$ cat src/rtl/mem_initiator_pkg.sv
// Shared types and widths for the RAM bus initiator and its interface.
package mem_if_pkg;

  localparam int unsigned ADDR_W = 9;
  localparam int unsigned DATA_W = 32;

  typedef enum logic [2:0] {
    IDLE,
    RD_ACTIVE,
    WR_SETUP,
    WR_PULSE,
    WR_RELEASE,
    DONE
  } state_e;

  typedef enum logic {
    READ,
    WRITE
  } mem_op_e;

endpackage

$ cat src/rtl/mem_initiator_if.sv
// RAM-side bus: strobes, address and data between the initiator and the 512x32 RAM.
interface mem_initiator_if #(
  parameter int unsigned ADDR_W = mem_if_pkg::ADDR_W,
  parameter int unsigned DATA_W = mem_if_pkg::DATA_W
);

  logic              mem_read;
  logic              mem_write;
  logic [ADDR_W-1:0] mem_address;
  logic [DATA_W-1:0] mem_wdata;
  logic [DATA_W-1:0] mem_rdata;

  modport master (
    output mem_read,
    output mem_write,
    output mem_address,
    output mem_wdata,
    input  mem_rdata
  );

  modport slave (
    input  mem_read,
    input  mem_write,
    input  mem_address,
    input  mem_wdata,
    output mem_rdata
  );

endinterface

$ cat src/rtl/mem_initiator.sv
// Single-word load/store master for the asynchronous RAM; every output is registered
// so address/data are stable around the write strobe.
module mem_initiator #(
  parameter int unsigned ADDR_W  = mem_if_pkg::ADDR_W,
  parameter int unsigned DATA_W  = mem_if_pkg::DATA_W,
  parameter int unsigned RD_WAIT = 1,
  parameter int unsigned WR_HOLD = 1
) (
  input  logic              clk,
  input  logic              clr,
  input  logic              req_read,
  input  logic              req_write,
  input  logic [ADDR_W-1:0] addr_in,
  input  logic [DATA_W-1:0] wdata_in,
  output logic              busy,
  output logic              done,
  output logic              err,
  output logic [DATA_W-1:0] rdata_out,
  mem_initiator_if.master   bus
);

  import mem_if_pkg::*;

  localparam int unsigned MAX_WAIT = (RD_WAIT > WR_HOLD) ? RD_WAIT : WR_HOLD;
  localparam int unsigned CNT_W    = $clog2(MAX_WAIT + 1);

  state_e            state_q, state_d;
  logic [CNT_W-1:0]  cnt_q, cnt_d;
  logic [ADDR_W-1:0] addr_q, addr_d;
  logic [DATA_W-1:0] wdata_q, wdata_d;
  logic [DATA_W-1:0] rdata_q, rdata_d;
  logic              busy_q, busy_d;
  logic              done_q, done_d;
  logic              err_q, err_d;
  logic              rd_q, rd_d;
  logic              wr_q, wr_d;

  // State and output registers; reset clears everything, strobes included.
  always_ff @(posedge clk) begin
    if (!clr) begin
      state_q <= IDLE;
      cnt_q   <= '0;
      addr_q  <= '0;
      wdata_q <= '0;
      rdata_q <= '0;
      busy_q  <= 1'b0;
      done_q  <= 1'b0;
      err_q   <= 1'b0;
      rd_q    <= 1'b0;
      wr_q    <= 1'b0;
    end else begin
      state_q <= state_d;
      cnt_q   <= cnt_d;
      addr_q  <= addr_d;
      wdata_q <= wdata_d;
      rdata_q <= rdata_d;
      busy_q  <= busy_d;
      done_q  <= done_d;
      err_q   <= err_d;
      rd_q    <= rd_d;
      wr_q    <= wr_d;
    end
  end

  // Next state; outputs are decoded from the next state so they align with it after the edge.
  always_comb begin
    state_d = state_q;
    cnt_d   = cnt_q;
    addr_d  = addr_q;
    wdata_d = wdata_q;
    rdata_d = rdata_q;
    err_d   = 1'b0;

    case (state_q)
      IDLE: begin
        if (req_read && req_write) begin
          err_d = 1'b1;
        end else if (req_read) begin
          addr_d  = addr_in;
          cnt_d   = CNT_W'(RD_WAIT - 1);
          state_d = RD_ACTIVE;
        end else if (req_write) begin
          addr_d  = addr_in;
          wdata_d = wdata_in;
          state_d = WR_SETUP;
        end
      end
      RD_ACTIVE: begin
        if (cnt_q == '0) begin
          rdata_d = bus.mem_rdata;
          state_d = DONE;
        end else begin
          cnt_d = cnt_q - CNT_W'(1);
        end
      end
      WR_SETUP: begin
        cnt_d   = CNT_W'(WR_HOLD - 1);
        state_d = WR_PULSE;
      end
      WR_PULSE: begin
        if (cnt_q == '0) begin
          state_d = WR_RELEASE;
        end else begin
          cnt_d = cnt_q - CNT_W'(1);
        end
      end
      WR_RELEASE: state_d = DONE;
      DONE:       state_d = IDLE;
      default:    state_d = IDLE;
    endcase

    busy_d = (state_d != IDLE);
    done_d = (state_d == DONE);
    rd_d   = (state_d == RD_ACTIVE);
    wr_d   = (state_d == WR_PULSE);
  end

  assign busy            = busy_q;
  assign done            = done_q;
  assign err             = err_q;
  assign rdata_out       = rdata_q;
  assign bus.mem_read    = rd_q;
  assign bus.mem_write   = wr_q;
  assign bus.mem_address = addr_q;
  assign bus.mem_wdata   = wdata_q;

endmodule
$ cat src/flat_wrapper.sv
// flat-port wrapper written by rule: the top's interface ports become plain ports
module mem_initiator_flat import mem_if_pkg::*;
#(
  parameter int unsigned ADDR_W  = mem_if_pkg::ADDR_W,
  parameter int unsigned DATA_W  = mem_if_pkg::DATA_W,
  parameter int unsigned RD_WAIT = 1,
  parameter int unsigned WR_HOLD = 1
)
  (clk, clr, req_read, req_write, addr_in, wdata_in, busy, done, err, rdata_out, bus_mem_read, bus_mem_write, bus_mem_address, bus_mem_wdata, bus_mem_rdata);
  mem_initiator_if #(.ADDR_W(ADDR_W), .DATA_W(DATA_W)) bus_i ();
  input  logic clk;
  input  logic clr;
  input  logic req_read;
  input  logic req_write;
  input  logic [ADDR_W-1:0] addr_in;
  input  logic [DATA_W-1:0] wdata_in;
  output logic busy;
  output logic done;
  output logic err;
  output logic [DATA_W-1:0] rdata_out;
  output wire logic [$bits(bus_i.mem_read)-1:0] bus_mem_read;
  output wire logic [$bits(bus_i.mem_write)-1:0] bus_mem_write;
  output wire logic [$bits(bus_i.mem_address)-1:0] bus_mem_address;
  output wire logic [$bits(bus_i.mem_wdata)-1:0] bus_mem_wdata;
  input wire logic [$bits(bus_i.mem_rdata)-1:0] bus_mem_rdata;
  assign bus_mem_read = bus_i.mem_read;
  assign bus_mem_write = bus_i.mem_write;
  assign bus_mem_address = bus_i.mem_address;
  assign bus_mem_wdata = bus_i.mem_wdata;
  assign bus_i.mem_rdata = bus_mem_rdata;
  mem_initiator #(.ADDR_W(ADDR_W), .DATA_W(DATA_W), .RD_WAIT(RD_WAIT), .WR_HOLD(WR_HOLD)) u_core (.clk(clk), .clr(clr), .req_read(req_read), .req_write(req_write), .addr_in(addr_in), .wdata_in(wdata_in), .busy(busy), .done(done), .err(err), .rdata_out(rdata_out), .bus(bus_i));
endmodule
$ cat config.mk
export PLATFORM = ihp-sg13g2
export DESIGN_NAME = mem_initiator_flat
export DESIGN_NICKNAME = d
export VERILOG_FILES = /design/src/rtl/mem_initiator_pkg.sv /design/src/rtl/mem_initiator_if.sv /design/src/rtl/mem_initiator.sv /design/src/flat_wrapper.sv
export SDC_FILE = /design/constraint.sdc
export NUM_CORES = 1
export LEC_CHECK = 0
export BUFFER_PORTS_ARGS = -buffer_cell sg13g2_buf_2
export CAP_MARGIN = 20
export CORE_ASPECT_RATIO = 1.1
export CORE_MARGIN = 24
export CORE_UTILIZATION = 30
export DETAILED_ROUTE_END_ITERATION = 16
export GPL_TIMING_DRIVEN = 0
export PLACE_DENSITY_LB_ADDON = 0.2
export SKIP_CTS_REPAIR_TIMING = 1
export SYNTH_ARGS = -nofsm -noshare
export SYNTH_HDL_FRONTEND = slang
export SYNTH_SLANG_ARGS = --single-unit
$ cat constraint.sdc
create_clock -name clk -period 1.9 [get_ports clk]
set_clock_uncertainty 0.05 [all_clocks]
set_input_delay 0.285 -clock clk [delete_from_list [all_inputs] [get_ports clk]]
set_output_delay 0.285 -clock clk [all_outputs]
set_load 0.02 [all_outputs]
==> impl_metrics.toml, run 1 <==
[power]
combPwrFrac_pct = 14.5
pwr-share-seq_pct = 49.3
ir_worst_vdd_mv = 6.39
p_sw_share_pct = 20.4
intPower_uw = 4140
p_clk_share_pct = 36.2
powerDensity_mw_per_mm2 = 518
switching_power_uw = 1060
p_leak_uw = 0.849
total_power_uw = 5200

[grt]
grt_pass1_vias = 3580
grt_start_max_net_pins = 17
antenna_found_initial = 0
grt_pass1_wl_mm = 25.9
track_usage_pct = 5.94
overflow = 0

[cts]
clockBufferDepth = 2
cts_tree = "built"
numCtsBuffers = 17
ctsRootBufferMaster = "buf_8"
clock_sinks = 81
path_clk_slew_ns = 0.03
insertion_delay_ns = 0.29
htree_levels = 4

[critical_path]
critical_path_required_ns = 2.03
worstPathArrival_ns = 1.48
critPathLaunchType = "register"
cp-end-kind = "register"
cp_max_fo = 8
crit_type = "register to register"
reg2reg_depth = 7
r2r-start = "u_core.state_q[2]$_SDFF_PN0_"
ff2ff_setup_slack_ns = 0.54
rr_endpoint = "u_core.bus.mem_wdata[28]$_SDFFE_PN0P_"

[sta]
fin_ws_ns = 0.543
relSlewSlack_pct = 90.4
tns_ns = 0
whs_ns = 0.0956
rsz0062_at_grt = "false"
slew_violations = 0
hold_viol = 0
finalSetupViolCount = 0
tightest_slew_ns = 0.241
min_period_ns = 1.36
drv_fanout = 1
max_freq_ghz = 0.737
min_period_over_period_pct = 71.4

[logic_synthesis]
synthFlopType = "dfrbpq_1"
ys_types = 26
netlist_top_cells_area = "dfrbpq_1, and2_1, mux2_1, a21oi_1, nand3_1"
synth.top_cell.area_share_pct = 56.4
synth_area_mm2 = 0.00703
yosysWarnings = 1
synth_top_area_cell = "dfrbpq_1"
synth_seq_cells = 81
yosysSeqAreaShare_pct = 56.4
syn_inst = 361
syn_area_per_cell_um2 = 19.5

[status]
violations = "max-fanout violations"
outcome = "finished with violations"

[floorplanning]
rows = 41
dieHeight_um = 209
tap_cells = 0
ioPinCount = 155
initial_utilization_pct = 31.1
die_w_um = 194
fp.coreArea_mm2 = 0.0226
dieArea_mm2 = 0.0405

[worst_hold_path]
hold_path_class = "input pin to register"
hold_end = "u_core.bus.mem_read$_SDFF_PN0_"
min_path_cells = 2
worstHoldStart = "req_write"

[place]
gp_congestion = 0.522
place_ws_ns = 0.364
port_buffers = 153
place_hpwl_mm = 14.5
dp_cells = 623

[detailed_routing]
drc = 0
metal4_length_um = 390
drt-initial-drc-count = 102
routed_via_density = 4.92
antenna_left = 0
wl_metal3_mm = 7.42
wl_per_cell_um = 27.3
drt_wl_total_mm = 17.9
wl_metal2_mm = 10.0
via_count = 3223
dr.pass1.iters = 4

[finish]
fin_cells = 655
drive_above_1_share_pct = 29.0
layout.nets = 719
antenna_cells = 0
area_growth_pct = 42.8

[run]
cap_violations = 0
-- per-stage QoR --
stage / util (%) / cell area [um2]
final: 44.4 / 10000
after global routing: 44.4 / 10000
after CTS: 44.4 / 10000
after detailed placement: 40.7 / 9210
after global placement: 39.8 / 9000
after floorplan: - / 7610
-- cells in the mapped netlist (all sizes together), types with 2 or more instances --
master and count:
nand3 33, xnor2 2, buf 32, nor3 2, a21o 2, o21ai 33
a21oi 34, inv 4, and2 83, nor2 5, nor2b 3, dfrbpq 81
mux2 41
-- state kept, by name, indices dropped and copies added, names as in the netlist, 3 cells and up --
register                count
u_core.state_q              3
u_core.bus.mem_wdata       32
u_core.bus.mem_address      9
u_core.rdata_out           32
-- layout by cell type (no fill, tap or decap) --
master           n
nor2_1           4
buf_4            4
xnor2_1          2
and4_1           1
and2_1          83
nand2_1          1
tiehi           81
buf_8            3
a21o_1           2
nor2_2           1
or2_2            1
buf_16          19
mux2_2           3
a21oi_1         34
a221oi_1         1
o21ai_1         33
nand3_1         33
nor2b_1          3
buf_2          158
mux2_1          38
dlygate4sd1_1    1
dfrbpq_1        81
inv_1           19
nor3_2           1
buf_1           47
nor3_1           1
-- logic make-up after synthesis --
kind of cell    synth area share [%]
compound gates                  9.21
xor+xnor                       0.413
buf+inv                         6.45
flops                           56.4
mux                             10.7
other cells                    0.103
simple gates                    16.7
-- final cells by class --
type	count	area, um2
Tie cell	81	588
Sequential cell	81	3970
Inverter	4	21.8
Clock buffer	17	749
Fill cell	1381	12600
Multi-Input combinational cell	242	2600
Buffer	33	432
Timing Repair Buffer	182	1600
Clock inverter	15	81.6
-- worst max-delay path by stage --
stage	from	endpoint	slack, ns	depth (start not counted)
floorplan	u_core.state_q[2]$_SDFF_PN0_	u_core.bus.mem_wdata[16]$_SDFFE_PN0P_	0.90	6
global placement	clr	u_core.rdata_out[23]$_SDFFE_PN0P_	0.71	5
detailed placement	clr	u_core.rdata_out[28]$_SDFFE_PN0P_	0.36	7
CTS	u_core.state_q[2]$_SDFF_PN0_	u_core.bus.mem_wdata[7]$_SDFFE_PN0P_	0.52	7
global route	u_core.state_q[2]$_SDFF_PN0_	u_core.bus.mem_address[2]$_SDFFE_PN0P_	0.43	6
finish	u_core.state_q[2]$_SDFF_PN0_	u_core.bus.mem_wdata[28]$_SDFFE_PN0P_	0.54	7
-- worst max-delay path, stage by stage, from the launching register on --
cell      delay, ns
dfrbpq_1       0.18
buf_8          0.09
nor3_2         0.16
and2_1         0.15
buf_8          0.10
buf_16         0.08
buf_1          0.21
mux2_1         0.22
-- metal layers --
metal / share of wire, % / global-route usage, %
Metal2: 56 / 15.3
Metal3: 42 / 8.91
Metal4: 2.2 / 0.345
Metal5: 0 / 0
-- power by group through the flow --
stage / Clock, uW / Combinational [uW] / Sequential [uW]
floorplan: 0 / 378 / 2660
global placement: 0 / 716 / 2580
detailed placement: 0 / 762 / 2590
CTS: 1930 / 766 / 2570
global route: 2010 / 829 / 2570
finish: 1880 / 755 / 2560
No activity file was read; power rests on OpenSTA's default activity.
==> run 2: changes to the inputs <==
- ABC_AREA: unset -> 1
- clock period: 1.9 -> 1.1 ns (I/O delays scaled with it)
==> run 2 against run 1 <==
The flow still finishes with violations (max-fanout violations); routed wire length decreased by 7.3%; critical path depth unchanged; combinational power increased to 4.0 times the previous value; power increased by 120%; sequential power increased by 110%; die area decreased by 4.7%; hold slack got worse by 0.087 ns; area after synthesis decreased by 6.2%; largest cell class unchanged; sequential share of layout area decreased by 0.89 points; non-clock buffer count increased by 12; via count decreased by 3.1%.
==> impl_metrics.toml, run 2 <==
[critical_path]
critPathLaunchType = "register"
worstPathArrival_ns = 1.17
cp-end-kind = "register"
crit_chain = "nor3_2 > nand2_2 > buf_8 > buf_8 > buf_4 > nor2_2 > nor3_2"
critical_path_required_ns = 1.21
cp_slowest_stage_delay_ns = 0.20
crit_type = "register to register"
cp_max_fo = 8
crit_slowest_cell = "dfrbpq_2"

[detailed_routing]
via_count = 3124
routed_via_density = 4.61
drt-initial-drc-count = 144
wl_per_cell_um = 24.4
metal4_length_um = 122
drt_wl_total_mm = 16.6
antenna_left = 0
drc = 0
dr.pass1.iters = 4
wl_metal2_mm = 8.65
wl_metal3_mm = 7.78

[finish]
final_common_cell = "buf_2"
area_growth_pct = 56.0
drive_above_1_share_pct = 40.9
fill_cells = 1258
antenna_cells = 0
layout_common_cells = "buf_2, tiehi, dfrbpq_1"
fin_area_mm2 = 0.0103
layout.nets = 741

[logic_synthesis]
synth_top_area_cell = "dfrbpq_1"
synth.top_cell.area_share_pct = 60.2
synth_comb_area_leader = "simple AND/OR/NAND/NOR gates"
synth_area_mm2 = 0.00660
yosys.area_share.simple_pct = 22.5
syn_inst = 359
synth_commonest_cells = "dfrbpq_1, nor2_1, inv_1"
netlist_top_cells_area = "dfrbpq_1, nor3_2, nor2_1, nor2_2, a21oi_1"
ys_types = 20
yosysSeqAreaShare_pct = 60.2
yosysMostFrequentCell = "dfrbpq_1"
synth_compound_area_share_pct = 9.35
synthFlopType = "dfrbpq_1"
synth_seq_cells = 81
yosysWarnings = 1
synth_xor_area_share_pct = 0.220
synthMuxAreaShare_pct = 0
syn_area_per_cell_um2 = 18.4

[cts]
cts_tree = "built"
insertion_delay_ns = 0.29
clockBufferDepth = 2
ctsRootBufferMaster = "buf_8"
numCtsBuffers = 17
path_clk_slew_ns = 0.03
htree_levels = 4
clock_sinks = 81

[floorplanning]
rows = 40
tap_cells = 0
fp.coreArea_mm2 = 0.0213
ioPinCount = 155
dieArea_mm2 = 0.0385
die_w_um = 189
initial_utilization_pct = 30.9
dieHeight_um = 204

[place]
port_buffers = 153
place_ws_ns = -0.291
gp_congestion = 0.569
placed_area_mm2 = 0.00874
place_hpwl_mm = 13.4

[sta]
drv_fanout = 1
rsz0062_at_grt = "true"
relSlewSlack_pct = 89.7
min_period_ns = 1.06
hold_viol = 0
tightest_slew_ns = 0.257
min_period_over_period_pct = 96.0
slew_violations = 0
finalSetupViolCount = 0
fin_ws_ns = 0.0443
max_freq_ghz = 0.947

[grt]
overflow = 0
busiest_layer = "Metal2"
grt_pass1_vias = 3383
grtUsagemetal2_pct = 13.6
grt_pass1_wl_mm = 24.3
metal3_usage_pct = 9.65
antenna_found_initial = 0
grt_start_max_net_pins = 17
metal4_usage_pct = 0
track_usage_pct = 5.70

[status]
violations = "max-fanout violations"
outcome = "finished with violations"

[power]
p_leak_uw = 0.767
powerDensity_mw_per_mm2 = 1130
ir_worst_vdd_mv = 7.61

[run]
cap_violations = 0

[worst_hold_path]
hold_path_class = "input pin to register"
## run 2: cell types whose count changed after synthesis, sizes merged, moves of 2 or more
cell / delta
and2: -83
buf: -11
inv: +37
xnor2: -2
mux2: -41
nor3: +42
nor2b: -2
nand3: -32
nor2: +84
a21o: -2
nand2: +9
## run 2: through the flow
step                cells  power (uW)  hold slack [ns]   TNS, ns  util (%)
floorplan             439        6880            0.213         0         -
global placement      592        7910            0.226  -0.00976      40.1
detailed placement    616        8070            0.231    -14.64      41.0
CTS                   648       11300          -0.0164    -11.10      44.8
global route          677       12200         -0.00112    -0.223      48.2
finish                677       11600          0.00850         0      48.2
## run 2: routing by layer
| metal | vias up | share of wire, % |
|---|---|---|
| Metal1 | 1764 | - |
| Metal2 | 1340 | 52 |
| Metal3 | 20 | 47 |
| Metal4 | 0 | 0.74 |
| Metal5 | - | 0 |
## run 2: cell type report
cell class / count / area (um2) / share of cell area (%)
Clock inverter: 15 / 81.6 / 0.794
Buffer: 21 / 314 / 3.05
Clock buffer: 17 / 749 / 7.28
Inverter: 41 / 241 / 2.35
Multi-Input combinational cell: 215 / 2140 / 20.8
Sequential cell: 81 / 3970 / 38.6
Timing Repair Buffer: 206 / 2200 / 21.4
Tie cell: 81 / 588 / 5.71
## run 2: worst paths after layout
kind | start | to | slack [ns] | cells after the start
hold / removal | req_write | u_core.err$_SDFF_PN0_ | 0.008 | 3
setup / recovery | u_core.state_q[2]$_SDFF_PN0_ | u_core.bus.mem_wdata[22]$_SDFFE_PN0P_ | 0.04 | 7
hold reg to reg | u_core.rdata_out[21]$_SDFFE_PN0P_ | u_core.rdata_out[21]$_SDFFE_PN0P_ | 0.23 | 2
setup reg to reg | u_core.state_q[2]$_SDFF_PN0_ | u_core.bus.mem_wdata[22]$_SDFFE_PN0P_ | 0.04 | 7
## run 2: kinds of logic (layout without fill, tap and decap cells)
kind of cell	count (synthesis)	count (layout)
other	1	81
XOR/XNOR	1	1
buffers and inverters	62	300
AND/OR/NAND/NOR	146	146
flip-flops	81	81
AO/OA/AOI/OAI	68	68
## run 2: critical path: cells and delay by family, from the launching register on
kind / cells / cell delay [ns]
flip-flops: 1 / 0.20
AND/OR/NAND/NOR: 4 / 0.37
buffers and inverters: 3 / 0.29
## run 2: power by group
part / total (uW) / switching, uW / internal [uW]
Combinational: 3050 / 1680 / 1370
Sequential: 5400 / 267 / 5130
Clock: 3210 / 993 / 2210
==> run 3: changes to the inputs <==
- CORE_UTILIZATION: 30 -> 40
- SLEW_MARGIN: unset -> 20
==> run 3 against run 2 <==
The flow finishes with violations (max-fanout violations, negative setup slack); worst setup slack got worse by 0.061 ns; die area fell by 19%; first-iteration DRC count fell by 17%; via count rose by 9.4%; clock power fell by 40%; sequential power barely moved; sequential share of layout area fell by 1.6 points; largest cell class unchanged.
==> impl_metrics.toml, run 3 (same netlist as run 2, synthesis figures left out) <==
[status]
outcome = "finished with violations"
violations = "max-fanout violations, negative setup slack"

[finish]
layout_common_cells = "buf_2, tiehi, dfrbpq_1"
drive_above_1_share_pct = 37.7
antenna_cells = 0
final_common_cell = "buf_2"
layout.nets = 791
area_growth_pct = 62.7

[detailed_routing]
dr.pass1.iters = 4
drt-initial-drc-count = 120
via_count = 3417
wl_per_cell_um = 24.1
routed_via_density = 4.70
antenna_left = 0
drt_wl_total_mm = 17.5
drc = 0

[critical_path]
r2r-start = "u_core.state_q[2]$_SDFF_PN0_"
startpoint = "req_read"
crit_buf_inv = 5
cpLargestDelayFamily = "buffers and inverters"
reg2reg_depth = 7
cp_slowest_stage_delay_ns = 0.36
crit_chain = "dlygate4sd3_1 > buf_2 > xor2_1 > nand2_2 > buf_8 > inv_2 > buf_4 > nor2_1 > nor3_1"
crit_type = "input pin to register"
cp-end-kind = "register"
worstPathArrival_ns = 1.25
crit_slowest_cell = "dlygate4sd3_1"
cp_max_fo = 8
critPathLaunchType = "input pin"
critical_path_required_ns = 1.23
crit_cells = 9

[power]
total_power_uw = 10500
ir_worst_vdd_mv = 19.5
p_leak_uw = 0.403
powerDensity_mw_per_mm2 = 977

[place]
gp_congestion = 0.579
place_hpwl_mm = 13.0
port_buffers = 153

[grt]
grt_pass1_vias = 3396
grt_pass1_wl_mm = 23.4
grt_start_max_net_pins = 17
antenna_found_initial = 0
track_usage_pct = 6.78
overflow = 0

[sta]
drv_fanout = 1
slew_violations = 0
tns_ns = -0.0164
fin_ws_ns = -0.0164
min_period_over_period_pct = 101
max_freq_ghz = 0.896
relSlewSlack_pct = 90.1
hold_viol = 0
min_period_ns = 1.12
tightest_slew_ns = 0.249
finalSetupViolCount = 1

[floorplanning]
die_w_um = 170
initial_utilization_pct = 41.9
dieArea_mm2 = 0.0311
fp.coreArea_mm2 = 0.0157
dieHeight_um = 183
rows = 34
tap_cells = 0
ioPinCount = 155

[worst_hold_path]
worstHoldStart = "bus_mem_rdata[23]"
min_path_cells = 3
hold_path_class = "input pin to register"

[cts]
clockBufferDepth = 2
numCtsBuffers = 17
path_clk_slew_ns = 0.03
htree_levels = 4
insertion_delay_ns = 0.33
clock_sinks = 81
cts_tree = "built"
ctsRootBufferMaster = "buf_4"

[run]
cap_violations = 0
## run 3: worst min-delay path, stage by stage
cell	delay, ns
buf_2	0.05
o21ai_1	0.07
a21oi_1	0.04
## run 3: area by class of cell
cell class | instances | area, um2
Fill cell | 751 | 5000
Inverter | 41 | 241
Clock buffer | 17 | 392
Buffer | 21 | 321
Tie cell | 81 | 588
Timing Repair Buffer | 256 | 3000
Clock inverter | 15 | 81.6
Multi-Input combinational cell | 215 | 2140
Sequential cell | 81 | 3970
## run 3: final timing paths
check	end	slack (ns)
setup / recovery	u_core.bus.mem_address[1]$_SDFFE_PN0P_	-0.02
hold reg to reg	u_core.rdata_out[2]$_SDFFE_PN0P_	0.24
hold / removal	u_core.rdata_out[23]$_SDFFE_PN0P_	0.009
setup reg to reg	u_core.bus.mem_address[1]$_SDFFE_PN0P_	0.01
## run 3: where the power goes
group | internal, uW | switching, uW
Clock | 1140 | 793
Sequential | 5120 | 266
Combinational | 1450 | 1720
## run 3: per-layer routing
layer / wire length (um) / GRT usage, %
Metal3: 6870 / 10.7
Metal4: 290 / 0
Metal2: 10400 / 17.0
Metal5: 0 / 0
## run 3: through the flow
stage                     instance area [um2]  hold slack, ns  setup WS [ns]  instances  utilization (%)
after floorplan                          7180           0.213          0.138        439                -
after detailed placement                 8740           0.228         -0.277        616             55.5
after CTS                                9210         -0.0434         -0.236        648             58.6
after global routing                    10700        -0.00204        -0.0834        727             68.2
final                                   10700         0.00879        -0.0164        727             68.2
after global placement                   8560           0.225         0.0522        592             54.4
